$ cat config.mk
export PLATFORM = asap7
export DESIGN_NAME = scratch_pad_arbiter_flat
export DESIGN_NICKNAME = d
export VERILOG_FILES = /design/src/rtl/scratch_pad_arbiter_if.sv /design/src/rtl/scratch_pad_arbiter.sv /design/src/flat_wrapper.sv
export SDC_FILE = /design/constraint.sdc
export NUM_CORES = 1
export LEC_CHECK = 0
export ABC_AREA = 1
export ABC_CLOCK_PERIOD_IN_PS = 737
export BUFFER_PORTS_ARGS = -buffer_cell BUFx2_ASAP7_75t_R
export CAP_MARGIN = 0
export CORE_MARGIN = 3
export CORE_UTILIZATION = 30
export CORNER = TC
export CTS_BUF_LIST = BUFx4_ASAP7_75t_R
export DETAILED_ROUTE_END_ITERATION = 8
export PLACE_DENSITY = 0.53
export SLEW_MARGIN = 10
export SYNTH_ARGS = -nofsm -noshare
export SYNTH_HDL_FRONTEND = slang
export SYNTH_SLANG_ARGS = --single-unit
$ cat constraint.sdc
# times in ps, capacitances in fF
create_clock -name opb_clk -period 737 [get_ports opb_clk]
set_clock_uncertainty 10 [all_clocks]
set_input_delay 73.7 -clock opb_clk [delete_from_list [all_inputs] [get_ports opb_clk]]
set_output_delay 73.7 -clock opb_clk [all_outputs]
set_load 5 [all_outputs]
$ cat src/rtl/scratch_pad_arbiter_if.sv
// rtl/scratch_pad_arbiter_if.sv - requester A/B and scratch-pad signal bundle for scratch_pad_arbiter
interface scratch_pad_arbiter_if #(
  parameter int DW = 32,
  parameter int AW = 4
);
  logic          a_req;
  logic          a_wr;
  logic [AW-1:0] a_addr;
  logic [DW-1:0] a_wdata;
  logic          a_ack;
  logic          a_err;
  logic [DW-1:0] a_rdata;

  logic          b_req;
  logic          b_wr;
  logic [AW-1:0] b_addr;
  logic [DW-1:0] b_wdata;
  logic          b_ack;
  logic          b_err;
  logic [DW-1:0] b_rdata;

  logic [DW-1:0] sp_di;
  logic          sp1_re;
  logic          sp1_we;
  logic          sp2_re;
  logic          sp2_we;
  logic [DW-1:0] sp_do;
  logic          busy;

  modport master (
    output a_req, a_wr, a_addr, a_wdata,
    input  a_ack, a_err, a_rdata,
    output b_req, b_wr, b_addr, b_wdata,
    input  b_ack, b_err, b_rdata,
    input  sp_di, sp1_re, sp1_we, sp2_re, sp2_we, busy,
    output sp_do
  );

  modport slave (
    input  a_req, a_wr, a_addr, a_wdata,
    output a_ack, a_err, a_rdata,
    input  b_req, b_wr, b_addr, b_wdata,
    output b_ack, b_err, b_rdata,
    output sp_di, sp1_re, sp1_we, sp2_re, sp2_we, busy,
    input  sp_do
  );
endinterface

$ cat src/rtl/scratch_pad_arbiter.sv
// rtl/scratch_pad_arbiter.sv - round-robin A/B arbiter for the SP1/SP2 scratch-pad register pair
module scratch_pad_arbiter #(
  parameter int            DW             = 32,
  parameter int            AW             = 4,
  parameter logic [AW-1:0] SP1_ADDR       = 'h0,
  parameter logic [AW-1:0] SP2_ADDR       = 'h4,
  parameter logic [DW-1:0] UNMAPPED_RDATA = DW'(32'hDEADC0DE)
) (
  input  logic               opb_clk,
  input  logic               opb_rst_n,
  scratch_pad_arbiter_if.slave bus
);

  localparam logic [1:0] S_IDLE  = 2'd0;
  localparam logic [1:0] S_ISSUE = 2'd1;
  localparam logic [1:0] S_RWAIT = 2'd2;
  localparam logic [1:0] S_DONE  = 2'd3;

  logic [1:0]    state;
  logic          ptr_b;
  logic          gnt_b;
  logic          wr_q;
  logic [DW-1:0] sp_di;
  logic          sp1_re, sp1_we, sp2_re, sp2_we;
  logic          a_ack, a_err, b_ack, b_err;
  logic [DW-1:0] a_rdata, b_rdata;
  logic          busy;

  logic          pick_b;
  logic          sel_wr;
  logic [AW-1:0] sel_addr;
  logic [DW-1:0] sel_wdata;
  logic          hit1, hit2;

  // ptr_b set means B was not served last and wins a tie
  assign pick_b    = (bus.a_req && bus.b_req) ? ptr_b : bus.b_req;
  assign sel_wr    = pick_b ? bus.b_wr    : bus.a_wr;
  assign sel_addr  = pick_b ? bus.b_addr  : bus.a_addr;
  assign sel_wdata = pick_b ? bus.b_wdata : bus.a_wdata;
  assign hit1      = (sel_addr == SP1_ADDR);
  assign hit2      = !hit1 && (sel_addr == SP2_ADDR);

  always_ff @(posedge opb_clk or negedge opb_rst_n) begin
    if (!opb_rst_n) begin
      state   <= S_IDLE;
      ptr_b   <= 1'b0;
      gnt_b   <= 1'b0;
      wr_q    <= 1'b0;
      sp_di   <= '0;
      sp1_re  <= 1'b0;
      sp1_we  <= 1'b0;
      sp2_re  <= 1'b0;
      sp2_we  <= 1'b0;
      a_ack   <= 1'b0;
      a_err   <= 1'b0;
      b_ack   <= 1'b0;
      b_err   <= 1'b0;
      a_rdata <= '0;
      b_rdata <= '0;
      busy    <= 1'b0;
    end else begin
      sp1_re <= 1'b0;
      sp1_we <= 1'b0;
      sp2_re <= 1'b0;
      sp2_we <= 1'b0;
      a_ack  <= 1'b0;
      a_err  <= 1'b0;
      b_ack  <= 1'b0;
      b_err  <= 1'b0;
      case (state)
        S_IDLE: begin
          if (bus.a_req || bus.b_req) begin
            gnt_b <= pick_b;
            ptr_b <= ~pick_b;
            wr_q  <= sel_wr;
            sp_di <= sel_wdata;
            busy  <= 1'b1;
            if (hit1 || hit2) begin
              state  <= S_ISSUE;
              sp1_re <= hit1 && !sel_wr;
              sp1_we <= hit1 && sel_wr;
              sp2_re <= hit2 && !sel_wr;
              sp2_we <= hit2 && sel_wr;
            end else begin
              state <= S_DONE;
              a_ack <= !pick_b;
              a_err <= !pick_b;
              b_ack <= pick_b;
              b_err <= pick_b;
              if (!sel_wr) begin
                if (pick_b) b_rdata <= UNMAPPED_RDATA;
                else        a_rdata <= UNMAPPED_RDATA;
              end
            end
          end
        end
        S_ISSUE: begin
          if (wr_q) begin
            state <= S_DONE;
            a_ack <= !gnt_b;
            b_ack <= gnt_b;
          end else begin
            state <= S_RWAIT;
          end
        end
        S_RWAIT: begin
          // pad read data is registered, so it is only valid in this cycle
          state <= S_DONE;
          a_ack <= !gnt_b;
          b_ack <= gnt_b;
          if (gnt_b) b_rdata <= bus.sp_do;
          else       a_rdata <= bus.sp_do;
        end
        default: begin
          state <= S_IDLE;
          busy  <= 1'b0;
        end
      endcase
    end
  end

  assign bus.sp_di   = sp_di;
  assign bus.sp1_re  = sp1_re;
  assign bus.sp1_we  = sp1_we;
  assign bus.sp2_re  = sp2_re;
  assign bus.sp2_we  = sp2_we;
  assign bus.a_ack   = a_ack;
  assign bus.a_err   = a_err;
  assign bus.a_rdata = a_rdata;
  assign bus.b_ack   = b_ack;
  assign bus.b_err   = b_err;
  assign bus.b_rdata = b_rdata;
  assign bus.busy    = busy;

endmodule

$ cat src/flat_wrapper.sv
// flat-port wrapper written by rule: the top's interface ports become plain ports
module scratch_pad_arbiter_flat 
#(
  parameter int            DW             = 32,
  parameter int            AW             = 4,
  parameter logic [AW-1:0] SP1_ADDR       = 'h0,
  parameter logic [AW-1:0] SP2_ADDR       = 'h4,
  parameter logic [DW-1:0] UNMAPPED_RDATA = DW'(32'hDEADC0DE)
)
  (opb_clk, opb_rst_n, bus_a_req, bus_a_wr, bus_a_addr, bus_a_wdata, bus_a_ack, bus_a_err, bus_a_rdata, bus_b_req, bus_b_wr, bus_b_addr, bus_b_wdata, bus_b_ack, bus_b_err, bus_b_rdata, bus_sp_di, bus_sp1_re, bus_sp1_we, bus_sp2_re, bus_sp2_we, bus_busy, bus_sp_do);
  scratch_pad_arbiter_if #(.DW(DW), .AW(AW)) bus_i ();
  input  logic opb_clk;
  input  logic opb_rst_n;
  input wire logic [$bits(bus_i.a_req)-1:0] bus_a_req;
  input wire logic [$bits(bus_i.a_wr)-1:0] bus_a_wr;
  input wire logic [$bits(bus_i.a_addr)-1:0] bus_a_addr;
  input wire logic [$bits(bus_i.a_wdata)-1:0] bus_a_wdata;
  output wire logic [$bits(bus_i.a_ack)-1:0] bus_a_ack;
  output wire logic [$bits(bus_i.a_err)-1:0] bus_a_err;
  output wire logic [$bits(bus_i.a_rdata)-1:0] bus_a_rdata;
  input wire logic [$bits(bus_i.b_req)-1:0] bus_b_req;
  input wire logic [$bits(bus_i.b_wr)-1:0] bus_b_wr;
  input wire logic [$bits(bus_i.b_addr)-1:0] bus_b_addr;
  input wire logic [$bits(bus_i.b_wdata)-1:0] bus_b_wdata;
  output wire logic [$bits(bus_i.b_ack)-1:0] bus_b_ack;
  output wire logic [$bits(bus_i.b_err)-1:0] bus_b_err;
  output wire logic [$bits(bus_i.b_rdata)-1:0] bus_b_rdata;
  output wire logic [$bits(bus_i.sp_di)-1:0] bus_sp_di;
  output wire logic [$bits(bus_i.sp1_re)-1:0] bus_sp1_re;
  output wire logic [$bits(bus_i.sp1_we)-1:0] bus_sp1_we;
  output wire logic [$bits(bus_i.sp2_re)-1:0] bus_sp2_re;
  output wire logic [$bits(bus_i.sp2_we)-1:0] bus_sp2_we;
  output wire logic [$bits(bus_i.busy)-1:0] bus_busy;
  input wire logic [$bits(bus_i.sp_do)-1:0] bus_sp_do;
  assign bus_i.a_req = bus_a_req;
  assign bus_i.a_wr = bus_a_wr;
  assign bus_i.a_addr = bus_a_addr;
  assign bus_i.a_wdata = bus_a_wdata;
  assign bus_a_ack = bus_i.a_ack;
  assign bus_a_err = bus_i.a_err;
  assign bus_a_rdata = bus_i.a_rdata;
  assign bus_i.b_req = bus_b_req;
  assign bus_i.b_wr = bus_b_wr;
  assign bus_i.b_addr = bus_b_addr;
  assign bus_i.b_wdata = bus_b_wdata;
  assign bus_b_ack = bus_i.b_ack;
  assign bus_b_err = bus_i.b_err;
  assign bus_b_rdata = bus_i.b_rdata;
  assign bus_sp_di = bus_i.sp_di;
  assign bus_sp1_re = bus_i.sp1_re;
  assign bus_sp1_we = bus_i.sp1_we;
  assign bus_sp2_re = bus_i.sp2_re;
  assign bus_sp2_we = bus_i.sp2_we;
  assign bus_busy = bus_i.busy;
  assign bus_i.sp_do = bus_sp_do;
  scratch_pad_arbiter #(.DW(DW), .AW(AW), .SP1_ADDR(SP1_ADDR), .SP2_ADDR(SP2_ADDR), .UNMAPPED_RDATA(UNMAPPED_RDATA)) u_core (.opb_clk(opb_clk), .opb_rst_n(opb_rst_n), .bus(bus_i));
endmodule
==> metrics.md, run 1 <==
| Metric | Value |
|---|---|
| Area share of and/or/nand/nor cells after synthesis | `29.7%` |
| Ys async rst share | `100%` |
| CORE AREA | `314 sq um` |
| Worst rel slew slack | `22.9%` |
| Status | `finished, final reports clean` |
| Slew Viols, Final | `0` |
| Hold slack final | `0.0434 ps` |
| CTS tree | `built` |
| Register area share after synthesis | `43.2%` |
| Worst-Skew Late Latency | `71 ps` |
| Post-synth top area cell | `DFFASRHQNx1` |
| Post-CTS Setup Inserts | `0` |
| PostCTS Resize Cnt | `0` |
| Synthesis-stage register bit count | `110` |
| # diodes | `0` |
| RSZ-0062 raised after global routing | `false` |
| Worst IR drop on VDD | `0.00329 V` |
| Antenna Nets Post-Route | `0` |
| Leak | `71.9 nW` |
| Pre-CTS setup slack | `193 ps` |
| Share of layout cells above drive strength 1 | `33.8%` |
| R2R setup slack | `169 ps` |
| Area after DPL | `115 sq um` |
| WS Path Type | `reg2reg` |
| Layout Nets | `1,027` |
| Period utilization | `77.0%` |
| Syn. warnings | `1` |
| Worst hold path class | `in2async` |
| Io pins | `215` |
| Distinct cells, synth | `28` |
| Via count | `6,598` |
| Crit-path max FO | `34` |
| Crit path from | `u_core.state[1]` |
| # H-tree levels | `3` |
| RR Endpoint | `u_core.bus.b_rdata[6]` |
| Area growth syn-to-layout | `21.6%` |
| Critical-path cell list | `NAND2x2 -> NOR2x2 -> INVx2 -> OAI21x1 -> BUFx3 -> INVx6 -> OAI21x1 -> NAND2x2` |
| Max Cap Violations | `0` |
| Routed WL per cell | `2.65 um` |
| Hold_buf cts | `0` |
| Post-synthesis xor/xnor area fraction | `0%` |
| Die ar. | `573 sq um` |
| Die Ht | `23.9 um` |
| Count leader, synth | `INVx1` |
| Largest family of logic cells by synthesized area | `simple AND/OR/NAND/NOR gates` |
| Post-synthesis cell count | `622` |
| Syn_area_per_cell | `0.155 sq um` |
| FILL cells | `1,610` |
| CTS buffer count | `9` |
| Post-layout util | `37.4%` |
| Gr ovfl total | `0` |
| Die W | `23.9 um` |
| Post-route cell area | `117 sq um` |
| Hold Violations, Final | `0` |
| PortBufs | `214` |
| Req. time, crit path | `779 ps` |
| HPWL after DPL | `2110 um` |
| # DRC | `0` |
| Largest net degree at the start of global routing | `111` |
| Compound-gate portion of the synthesized area | `14.6%` |
| CTS clock-pin slew for the worst setup and hold paths | `35 ps` |
| Site row count | `65` |
| Adder-cell share of the synthesized area | `0%` |
| DR vias/cell | `6.27` |
| Crit-path max cell delay | `138 ps` |
| Total Routing Usage GR | `5.75%` |
| Post-synth top flop | `DFFASRHQNx1` |
| Worst Reg-to-Reg Cells | `8` |
| Crit end category | `flip-flop` |
| R2R Path Start | `u_core.state[1]` |
| Worst-Margin Slew | `247 ps` |
| Crit-path slowest cell | `DFFASRHQNx1` |
| Final Routed Wirelength | `2780 um` |
| First drt pass iteration count | `4` |
| Mapped Area | `96.6 sq um` |
| Power Density | `10,100 nW/um^2` |
| Starting Density | `30.8%` |
| Top-area cell type share of the netlist area | `43.2%` |
| Vias in the first global route | `6,160` |
| Crit path launch type | `flip-flop` |
| Root Buffer | `BUFx4` |
| Fin Setup TNS | `0 ps` |
| Max Clk Rate | `1760 MHz` |
| Crit path time final | `568 ps` |
| Iter 0 DRT Violations | `202` |
| First-pass GRT wire length | `4050 um` |
| Setup WS post-layout | `169 ps` |
| Most frequent cells after synthesis | `INVx1 (115), DFFASRHQNx1 (110), OAI21x1 (69)` |
| CTS Sinks | `110` |
| Synth top area cells | `DFFASRHQNx1 (43%), NAND3x1 (11%), NAND2x2 (9.5%), OAI21x1 (8.3%), INVx1 (5.2%)` |
| Critical Path AT | `610 ps` |
| Longest Clk Path Bufs | `2` |
| Setup violators final | `0` |
| Final Wtd Congestion | `0.544` |
[cell families after synthesis]
family          Yosys count
compound gates          115
buf+inv                 167
flops                   110
other cells               1
simple gates            229
[critical path, delay by kind of cell (launching register included)]
family / cells / cell delay, ps
flip-flops: 1 / 138
AO/OA/AOI/OAI: 2 / 42
AND/OR/NAND/NOR: 3 / 155
buffers and inverters: 3 / 163
[routing by layer]
layer	wire [um]	global-route usage (%)	vias to the layer above	share of wire [%]
M1	-	-	2467	-
M2	1010	11.3	3629	36
M3	1110	9.49	390	40
M4	496	5.63	110	18
M5	168	2.22	2	6.0
M6	0	0	0	0
M7	0	0	-	0
[cell type report]
class / count / area (sq um) / share of cell area, %
clock buffers: 9 / 0.919 / 0.782
multi-input cells: 344 / 42.8 / 36.4
flip-flops and latches: 110 / 41.7 / 35.5
clock inverters: 7 / 1.20 / 1.02
well taps: 130 / 3.79 / 3.23
tie cells: 110 / 4.81 / 4.10
repair buffers: 221 / 16.8 / 14.3
inverters: 121 / 5.50 / 4.68
[how the worst max path moves through the flow]
stage	end	depth (start not counted)
4_1_cts	u_core.bus.b_rdata[0]	8
2_1_floorplan	u_core.bus.a_rdata[0]	10
3_5_place_dp	u_core.bus.b_rdata[30]	8
6_report	u_core.bus.b_rdata[6]	8
5_1_grt	u_core.bus.b_rdata[26]	8
3_3_place_gp	u_core.bus.b_rdata[29]	8
[layout by cell type, fill, tap and decap left out]
master        count
AND2x2            2
AND3x1           15
AO21x1            7
AO221x1          31
AO22x1            1
AO32x1            3
AOI21x1           2
BUFx2           213
BUFx24            1
BUFx3             4
BUFx4             9
BUFx6f            3
CKINVDCx5p33      2
DFFASRHQNx1     110
INVx1           115
INVx2             3
INVx3             1
INVx4             1
INVx5             3
INVx6             2
INVx8             1
NAND2x1          20
NAND2x2          63
NAND3x1          65
NOR2x1           40
NOR2x2            2
NOR3x1            2
OA21x2            2
OAI21x1          69
OR3x1            20
TIEHIx1         110
[stage by stage]
step	std cells	power, W
4_1_cts	1051	0.00120
3_3_place_gp	1035	0.00110
6_report	1052	0.00118
3_5_place_dp	1035	0.00110
5_1_grt	1052	0.00124
2_1_floorplan	731	0.000996
[state kept, by name, indices dropped and copies added (netlist names)]
register,flops
u_core.bus.b_err,1
u_core.bus.b_rdata,32
u_core.bus.sp2_we,1
u_core.bus.busy,1
u_core.ptr_b,1
u_core.state,2
u_core.gnt_b,1
u_core.bus.sp_di,32
u_core.bus.sp1_re,1
u_core.bus.sp1_we,1
u_core.bus.sp2_re,1
u_core.bus.a_ack,1
u_core.bus.a_rdata,32
u_core.bus.a_err,1
u_core.wr_q,1
u_core.bus.b_ack,1
[report_power, final]
part | switching, W | internal, W | total, W
registers | 0.0000467 | 0.000287 | 0.000334
clock network | 0.0000687 | 0.0000291 | 0.0000977
logic | 0.000497 | 0.000252 | 0.000749
Power figures use the tool's default switching activity.
==> run 2: changes to the inputs <==
--- a/config.mk
+++ b/config.mk
@@ -6,7 +6,7 @@
 export NUM_CORES = 1
 export LEC_CHECK = 0
 export ABC_AREA = 1
-export ABC_CLOCK_PERIOD_IN_PS = 737
+export ABC_CLOCK_PERIOD_IN_PS = 470
 export BUFFER_PORTS_ARGS = -buffer_cell BUFx2_ASAP7_75t_R
 export CAP_MARGIN = 0
 export CORE_MARGIN = 3
@@ -14,7 +14,7 @@
 export CORNER = TC
 export CTS_BUF_LIST = BUFx4_ASAP7_75t_R
 export DETAILED_ROUTE_END_ITERATION = 8
-export PLACE_DENSITY = 0.53
+export PLACE_DENSITY = 0.55
 export SLEW_MARGIN = 10
 export SYNTH_ARGS = -nofsm -noshare
 export SYNTH_HDL_FRONTEND = slang
==> constraint.sdc (replaced) <==
# times in ps, capacitances in fF
create_clock -name opb_clk -period 470 [get_ports opb_clk]
set_clock_uncertainty 10 [all_clocks]
set_input_delay 47 -clock opb_clk [delete_from_list [all_inputs] [get_ports opb_clk]]
set_output_delay 47 -clock opb_clk [all_outputs]
set_load 5 [all_outputs]
==> metrics.md, run 2 (same netlist as run 1, synthesis figures left out) <==
| Metric | Value |
|---|---|
| Status | `finished, final reports clean` |
| # H-tree levels | `3 (unchanged)` |
| Area growth syn-to-layout | `30.7%` |
| HPWL after DPL | `2190 um (+3.6%)` |
| Hold Startpoint | `bus_b_wdata[6]` |
| Critical-path cell list | `NAND2x2 -> NOR2x2 -> BUFx3 -> AND2x2 -> AO221x1 -> BUFx2` |
| M3 WL | `1180 um (+6.7%)` |
| Die Ht | `23.9 um (unchanged)` |
| Gr ovfl total | `0 (unchanged)` |
| Leak | `80.8 nW (+12%)` |
| R2R Path Start | `u_core.state[0]` |
| WP depth | `6 (-2)` |
| Crit-path slowest cell | `AND2x2` |
| CTS Sinks | `110 (unchanged)` |
| First-pass GRT wire length | `4180 um (+3.4%)` |
| # DRC | `0 (unchanged)` |
| PortBufs | `214 (unchanged)` |
| Fin Setup TNS | `0 ps (unchanged)` |
| Root Buffer | `BUFx4` |
| Iter 0 DRT Violations | `193 (-4.5%)` |
| Sequential Power Share | `26.4% (-1.9 points)` |
| Worst IR drop on VDD | `0.00400 V (+22%)` |
| Power Density | `15,300 nW/um^2 (+52%)` |
| Routed M4 length | `517 um (+4.2%)` |
| Hold slack final | `4.54 ps (+4.50 ps)` |
| Hold Violations, Final | `0 (unchanged)` |
| Crit path time final | `385 ps (-183 ps)` |
| Period utilization | `81.9% (+4.8 points)` |
| Setup violators final | `0 (unchanged)` |
| CTS clock-pin slew for the worst setup and hold paths | `33 ps (-2 ps)` |
| Largest net degree at the start of global routing | `49 (-56%)` |
| Crit path buffers/inverters | `2 (-1)` |
| # diodes | `0 (unchanged)` |
| Most frequent cells in the layout | `BUFx2 (326), INVx1 (115), DFFASRHQNx1 (110), TIEHIx1 (110), OAI21x1 (69)` |
| Layout Nets | `1,147 (+12%)` |
| Hold Crit Depth | `3` |
| Largest regs | `u_core.bus.a_rdata: 32 flops, u_core.bus.b_rdata: 32 flops, u_core.bus.sp_di: 32 flops` |
| Switching Share | `50.9% (-1.0 points)` |
| Vias in the first global route | `6,803 (+10%)` |
| Power Internal | `0.000948 W (+67%)` |
| Crit-path max cell delay | `85 ps (-53 ps)` |
| Req. time, crit path | `515 ps (-264 ps)` |
| RSZ-0062 raised after global routing | `false` |
| WS Path Type | `reg2reg` |
| PostCTS Resize Cnt | `0 (unchanged)` |
| Die W | `23.9 um (unchanged)` |
| Final Routed Wirelength | `2880 um (+3.5%)` |
| Antenna Nets Post-Route | `0 (unchanged)` |
| CORE AREA | `314 sq um (unchanged)` |
| Hold Path End | `u_core.bus.sp_di[6]` |
| Wire length on M2 | `1010 um (-0.69%)` |
| CTS tree | `built` |
| CTS buffer count | `9 (unchanged)` |
| Slew Viols, Final | `0 (unchanged)` |
| Max Cap Violations | `0 (unchanged)` |
| Io pins | `215 (unchanged)` |
| Clock power frac | `7.8% (-0.5 points)` |
| R2R setup slack | `85 ps (-84 ps)` |
| Worst Reg-to-Reg Cells | `6 (-2)` |
| Longest Clk Path Bufs | `2 (unchanged)` |
| Starting Density | `30.8% (unchanged)` |
| First drt pass iteration count | `4 (unchanged)` |
| Commonest non-fill, non-tap cell in the layout | `BUFx2` |
| Total Routing Usage GR | `5.89% (+0.14 points)` |
| Site row count | `65 (unchanged)` |
| Final Wtd Congestion | `0.531 (-2.2%)` |
| Top delay family on crit path | `simple AND/OR/NAND/NOR gates` |
| Critical Path AT | `430 ps (-180 ps)` |
| Worst hold path class | `in2reg` |
| Die ar. | `573 sq um (unchanged)` |
| P_sw | `0.000982 W (+60%)` |
| DR vias/cell | `6.28 (+0.14%)` |
| Worst-Margin Slew | `182 ps (-65.0 ps)` |
| Max Clk Rate | `2600 MHz (+48%)` |
| Worst rel slew slack | `43.2% (+20 points)` |
| Via count | `7,361 (+12%)` |
| Routed WL per cell | `2.46 um (-7.1%)` |
| Crit end category | `flip-flop` |
| Crit-path max FO | `40 (+18%)` |
| Worst-Skew Late Latency | `69 ps (-2 ps)` |
| Share of layout cells above drive strength 1 | `41.5% (+7.6 points)` |
| RR Endpoint | `u_core.bus.sp_di[5]` |
| Crit path launch type | `flip-flop` |
| Logic gate share of total power | `65.8% (+2.4 points)` |
## run 2: cell types whose count changed in the layout (fill, tap and decap cells not counted), sizes merged
| cell | delta |
|---|---|
| BUF | +120 |
## run 2: final cells by class
| class | count | area [sq um] |
|---|---|---|
| repair buffers | 341 | 25.5 |
| inverters | 121 | 5.50 |
| tie cells | 110 | 4.81 |
| flip-flops and latches | 110 | 41.7 |
| fillers | 1504 | 187 |
| clock inverters | 7 | 1.14 |
| multi-input cells | 344 | 42.8 |
| well taps | 130 | 3.79 |
| clock buffers | 9 | 0.919 |
## run 2: power groups by stage
stage               Combinational, W  Clock, W  Sequential, W
floorplan                    0.00105         0       0.000511
finish                       0.00127  0.000150       0.000510
detailed placement           0.00122         0       0.000518
global route                 0.00134  0.000161       0.000516
CTS                          0.00129  0.000153       0.000510
global placement             0.00122         0       0.000519
## run 2: worst max path at each step
stage	from	endpoint	slack, ps
floorplan	u_core.ptr_b	u_core.bus.b_rdata[0]	182
global placement	u_core.state[0]	u_core.bus.a_rdata[26]	100
detailed placement	u_core.state[0]	u_core.bus.a_rdata[25]	98
CTS	u_core.state[0]	u_core.bus.sp_di[9]	87
global route	u_core.state[0]	u_core.bus.sp_di[5]	74
finish	u_core.state[0]	u_core.bus.sp_di[5]	85
## run 2: stage by stage
stage,instances,area (sq um),util [%],setup WS [ps],power (W)
6_report,1172,126,40.2,85.2,0.00193
3_3_place_gp,1043,116,37.0,100,0.00174
2_1_floorplan,731,101,-,182,0.00156
3_5_place_dp,1043,116,37.0,98.3,0.00174
4_1_cts,1153,125,39.8,87.3,0.00195
5_1_grt,1172,126,40.2,74.3,0.00202
## run 2: worst register-to-register path, stage delays in order (launching register included)
cell and delay (ps):
DFFASRHQNx1 81, NAND2x2 31, NOR2x2 19, BUFx3 66, AND2x2 94, AO221x1 52
BUFx2 20
## run 2: per-layer routing
layer,up-vias,track usage (%)
M1,2707,-
M2,4031,12.1
M4,103,4.86
M5,2,2.41
M7,-,0
M3,518,9.89
M6,0,0
## run 2: repair_timing
item	in CTS	in global routing
endpoints found under the hold margin	77	19
hold buffers	94	19
setup buffers	0	0
==> run 3: changes to the inputs <==
--- a/config.mk
+++ b/config.mk
@@ -5,8 +5,8 @@
 export SDC_FILE = /design/constraint.sdc
 export NUM_CORES = 1
 export LEC_CHECK = 0
-export ABC_AREA = 1
-export ABC_CLOCK_PERIOD_IN_PS = 470
+export ABC_AREA = 0
+export ABC_CLOCK_PERIOD_IN_PS = 362
 export BUFFER_PORTS_ARGS = -buffer_cell BUFx2_ASAP7_75t_R
 export CAP_MARGIN = 0
 export CORE_MARGIN = 3
@@ -14,7 +14,7 @@
 export CORNER = TC
 export CTS_BUF_LIST = BUFx4_ASAP7_75t_R
 export DETAILED_ROUTE_END_ITERATION = 8
-export PLACE_DENSITY = 0.55
+export PLACE_DENSITY = 0.54
 export SLEW_MARGIN = 10
 export SYNTH_ARGS = -nofsm -noshare
 export SYNTH_HDL_FRONTEND = slang
==> constraint.sdc (replaced) <==
# times in ps, capacitances in fF
create_clock -name opb_clk -period 362 [get_ports opb_clk]
set_clock_uncertainty 10 [all_clocks]
set_input_delay 36.2 -clock opb_clk [delete_from_list [all_inputs] [get_ports opb_clk]]
set_output_delay 36.2 -clock opb_clk [all_outputs]
set_load 5 [all_outputs]
==> metrics.md, run 3 <==
| Metric | Value |
|---|---|
| Root Buffer | `BUFx4` |
| CORE AREA | `285 sq um (-9.2%)` |
| Longest Clk Path Bufs | `2 (unchanged)` |
| Vias in the first global route | `7,069 (+3.9%)` |
| CTS tree | `built` |
| Worst rel slew slack | `55.0% (+12 points)` |
| Register area share after synthesis | `47.8% (+4.6 points)` |
| P_sw | `0.00109 W (+11%)` |
| CTS Sinks | `110 (unchanged)` |
| Distinct cells, synth | `25 (-11%)` |
| Max Clk Rate | `3150 MHz (+21%)` |
| Power Density | `20,100 nW/um^2 (+31%)` |
| Total chip power | `0.00236 W (+22%)` |
| Die ar. | `532 sq um (-7.3%)` |
| Period utilization | `87.8% (+5.9 points)` |
| WS Path Type | `reg2reg` |
| Critical Path AT | `361 ps (-69 ps)` |
| # diodes | `0 (unchanged)` |
| Power Internal | `0.00127 W (+34%)` |
| Antenna Nets Post-Route | `0 (unchanged)` |
| Largest regs | `u_core.bus.a_rdata: 32 flops, u_core.bus.b_rdata: 32 flops, u_core.bus.sp_di: 32 flops` |
| Fin Setup TNS | `0 ps (unchanged)` |
| Pre-CTS setup slack | `46.6 ps (-51.7 ps)` |
| Total Routing Usage GR | `6.47% (+0.58 points)` |
| Worst hold path class | `in2reg` |
| Hold Violations, Final | `0 (unchanged)` |
| Req. time, crit path | `405 ps (-110 ps)` |
| # DRC | `0 (unchanged)` |
| Largest net degree at the start of global routing | `78 (+59%)` |
| Final Routed Wirelength | `2980 um (+3.5%)` |
| First drt pass iteration count | `4 (unchanged)` |
| Max Cap Violations | `0 (unchanged)` |
| Die W | `23.1 um (-3.7%)` |
| Final Wtd Congestion | `0.528 (-0.72%)` |
| Syn. warnings | `1 (unchanged)` |
| Crit-path max FO | `19 (-53%)` |
| Switching Share | `46.3% (-4.6 points)` |
| M2 Usage GRT | `12.7% (+0.62 points)` |
| Most frequent cells in the layout | `BUFx2 (310), INVx1 (124), DFFASRHQNx1 (110), TIEHIx1 (110), OR4x1 (84)` |
| Top-area cell type share of the netlist area | `47.8% (+4.6 points)` |
| Starting Density | `30.7% (-0.13 points)` |
| PortBufs | `214 (unchanged)` |
| Status | `finished, final reports clean` |
| CTS clock-pin slew for the worst setup and hold paths | `34 ps (about the same)` |
| Io pins | `215 (unchanged)` |
| # H-tree levels | `3 (unchanged)` |
| Crit path time final | `318 ps (-67.2 ps)` |
| Post-synth top flop | `DFFASRHQNx1` |
| Iter 0 DRT Violations | `302 (+56%)` |
| FILL cells | `1,509 (+0.33%)` |
| RSZ-0062 raised after global routing | `false` |
| Leak | `76.2 nW (-5.6%)` |
| Slew Viols, Final | `0 (unchanged)` |
| Share of layout cells above drive strength 1 | `40.7% (-0.79 points)` |
| Area growth syn-to-layout | `34.6%` |
| Hold slack final | `4.66 ps (+0.117 ps)` |
| Die Ht | `23.1 um (-3.7%)` |
| Crit path launch type | `flip-flop` |
| Worst IR drop on VDD | `0.00482 V (+21%)` |
| Ys async rst share | `100% (unchanged)` |
| Worst-Skew Late Latency | `69 ps (about the same)` |
| Layout Nets | `1,123 (-2.1%)` |
| HPWL after DPL | `2200 um (+0.89%)` |
| Synthesis-stage register bit count | `110 (unchanged)` |
| DR vias/cell | `6.74 (+7.4%)` |
| Most frequent cells after synthesis | `INVx1 (126), DFFASRHQNx1 (110), OR4x1 (84)` |
| Clock power frac | `8.1% (+0.3 points)` |
| Commonest non-fill, non-tap cell in the layout | `BUFx2` |
| Setup violators final | `0 (unchanged)` |
| Mapped Area | `87.3 sq um (-9.6%)` |
| First-pass GRT wire length | `4260 um (+1.7%)` |
| Post-synthesis cell count | `623 (+0.16%)` |
| CTS buffer count | `9 (unchanged)` |
| Synth top area cells | `DFFASRHQNx1 (48%), OR4x1 (9.8%), AO21x1 (7.7%), INVx1 (6.3%), OA211x2 (5.3%)` |
| Crit end category | `flip-flop` |
| Sequential Power Share | `29.2% (+2.8 points)` |
| Gr ovfl total | `0 (unchanged)` |
| Busiest grt layer | `M2` |
| Via count | `7,701 (+4.6%)` |
| Setup WS post-layout | `44.3 ps (-40.8 ps)` |
| Site row count | `62 (-4.6%)` |
| Worst-Margin Slew | `144 ps (-37.9 ps)` |
| GR Util M3 | `11.6% (+1.7 points)` |
| Count leader, synth | `INVx1` |
| Routing usage on M4 | `4.20% (-0.66 points)` |
| Syn_area_per_cell | `0.140 sq um (-9.8%)` |
| Routed WL per cell | `2.61 um (+6.3%)` |
| Post-synth top area cell | `DFFASRHQNx1` |
| Logic gate share of total power | `62.6% (-3.2 points)` |
-- run 3: cell types whose count changed after synthesis, moves of 52 or more --
cell     delta
AO21x1     +70
NAND3x1    -52
NAND2x2    -63
OAI21x1    -68
OR4x1      +84
-- run 3: what timing repair did --
| action | in CTS | in global routing |
|---|---|---|
| hold endpoints to repair | 95 | 7 |
| setup buffers | 0 | 0 |
| hold buffers | 90 | 7 |
| resized for setup | 0 | 0 |
-- run 3: logic make-up (layout without fill, tap and decap cells) --
logic type / Yosys count / count (layout) / synth area share (%)
other: 1 / 110 / 0.0501
AND/OR/NAND/NOR: 155 / 155 / 18.6
AO/OA/AOI/OAI: 171 / 171 / 22.0
buffers and inverters: 186 / 472 / 11.6
flip-flops: 110 / 110 / 47.8
-- run 3: critical path, stage by stage (launching register included) --
cell         delay [ps]
DFFASRHQNx1          71
NAND2x1              45
AND4x1               46
OR3x1                75
OA211x2              49
-- run 3: final cells by class --
type | instances | area [sq um] | share of cell area, %
Clock inverter | 7 | 0.919 | 0.782
Multi-Input combinational cell | 326 | 35.5 | 30.2
Timing Repair Buffer | 330 | 24.5 | 20.9
Tie cell | 110 | 4.81 | 4.10
Sequential cell | 110 | 41.7 | 35.5
Clock buffer | 9 | 0.919 | 0.782
Tap cell | 124 | 3.62 | 3.08
Inverter | 126 | 5.54 | 4.72
-- run 3: power by group through the flow --
| stage | logic, W | clock network, W | registers [W] |
|---|---|---|---|
| 3_3_place_gp | 0.00146 | 0 | 0.000700 |
| 5_1_grt | 0.00155 | 0.000206 | 0.000698 |
| 6_report | 0.00148 | 0.000192 | 0.000689 |
| 3_5_place_dp | 0.00146 | 0 | 0.000701 |
| 2_1_floorplan | 0.00115 | 0 | 0.000687 |
| 4_1_cts | 0.00150 | 0.000197 | 0.000689 |
-- run 3: per-stage QoR --
step / utilization [%] / cell area [sq um] / instances
floorplan: - / 92.1 / 732
global placement: 38.1 / 109 / 1029
detailed placement: 38.1 / 109 / 1029
CTS: 41.1 / 117 / 1135
global route: 41.3 / 117 / 1142
finish: 41.3 / 117 / 1142
-- run 3: final timing paths --
| check | slack, ps | from | to | cells after the start |
|---|---|---|---|---|
| min reg2reg | 58 | u_core.bus.sp_di[26] | u_core.bus.sp_di[26] | 2 |
| max reg2reg | 44 | u_core.ptr_b | u_core.bus.b_rdata[7] | 4 |
| min | 5 | bus_sp_do[24] | u_core.bus.a_rdata[24] | 4 |
| max | 44 | u_core.ptr_b | u_core.bus.b_rdata[7] | 4 |
| min in group asynchronous | 20 | opb_rst_n | u_core.bus.a_rdata[21] | 5 |
| max in group asynchronous | 263 | opb_rst_n | u_core.bus.sp_di[9] | 5 |
-- run 3: per-layer routing --
layer  wire (um)  vias to the layer above  part of all wire (%)
M3          1300                      470                    44
M4           407                      130                    14
M7             0                        -                     0
M6             0                        0                     0
M1             -                     2896                     -
M2          1040                     4205                    35
M5           238                        0                   8.0
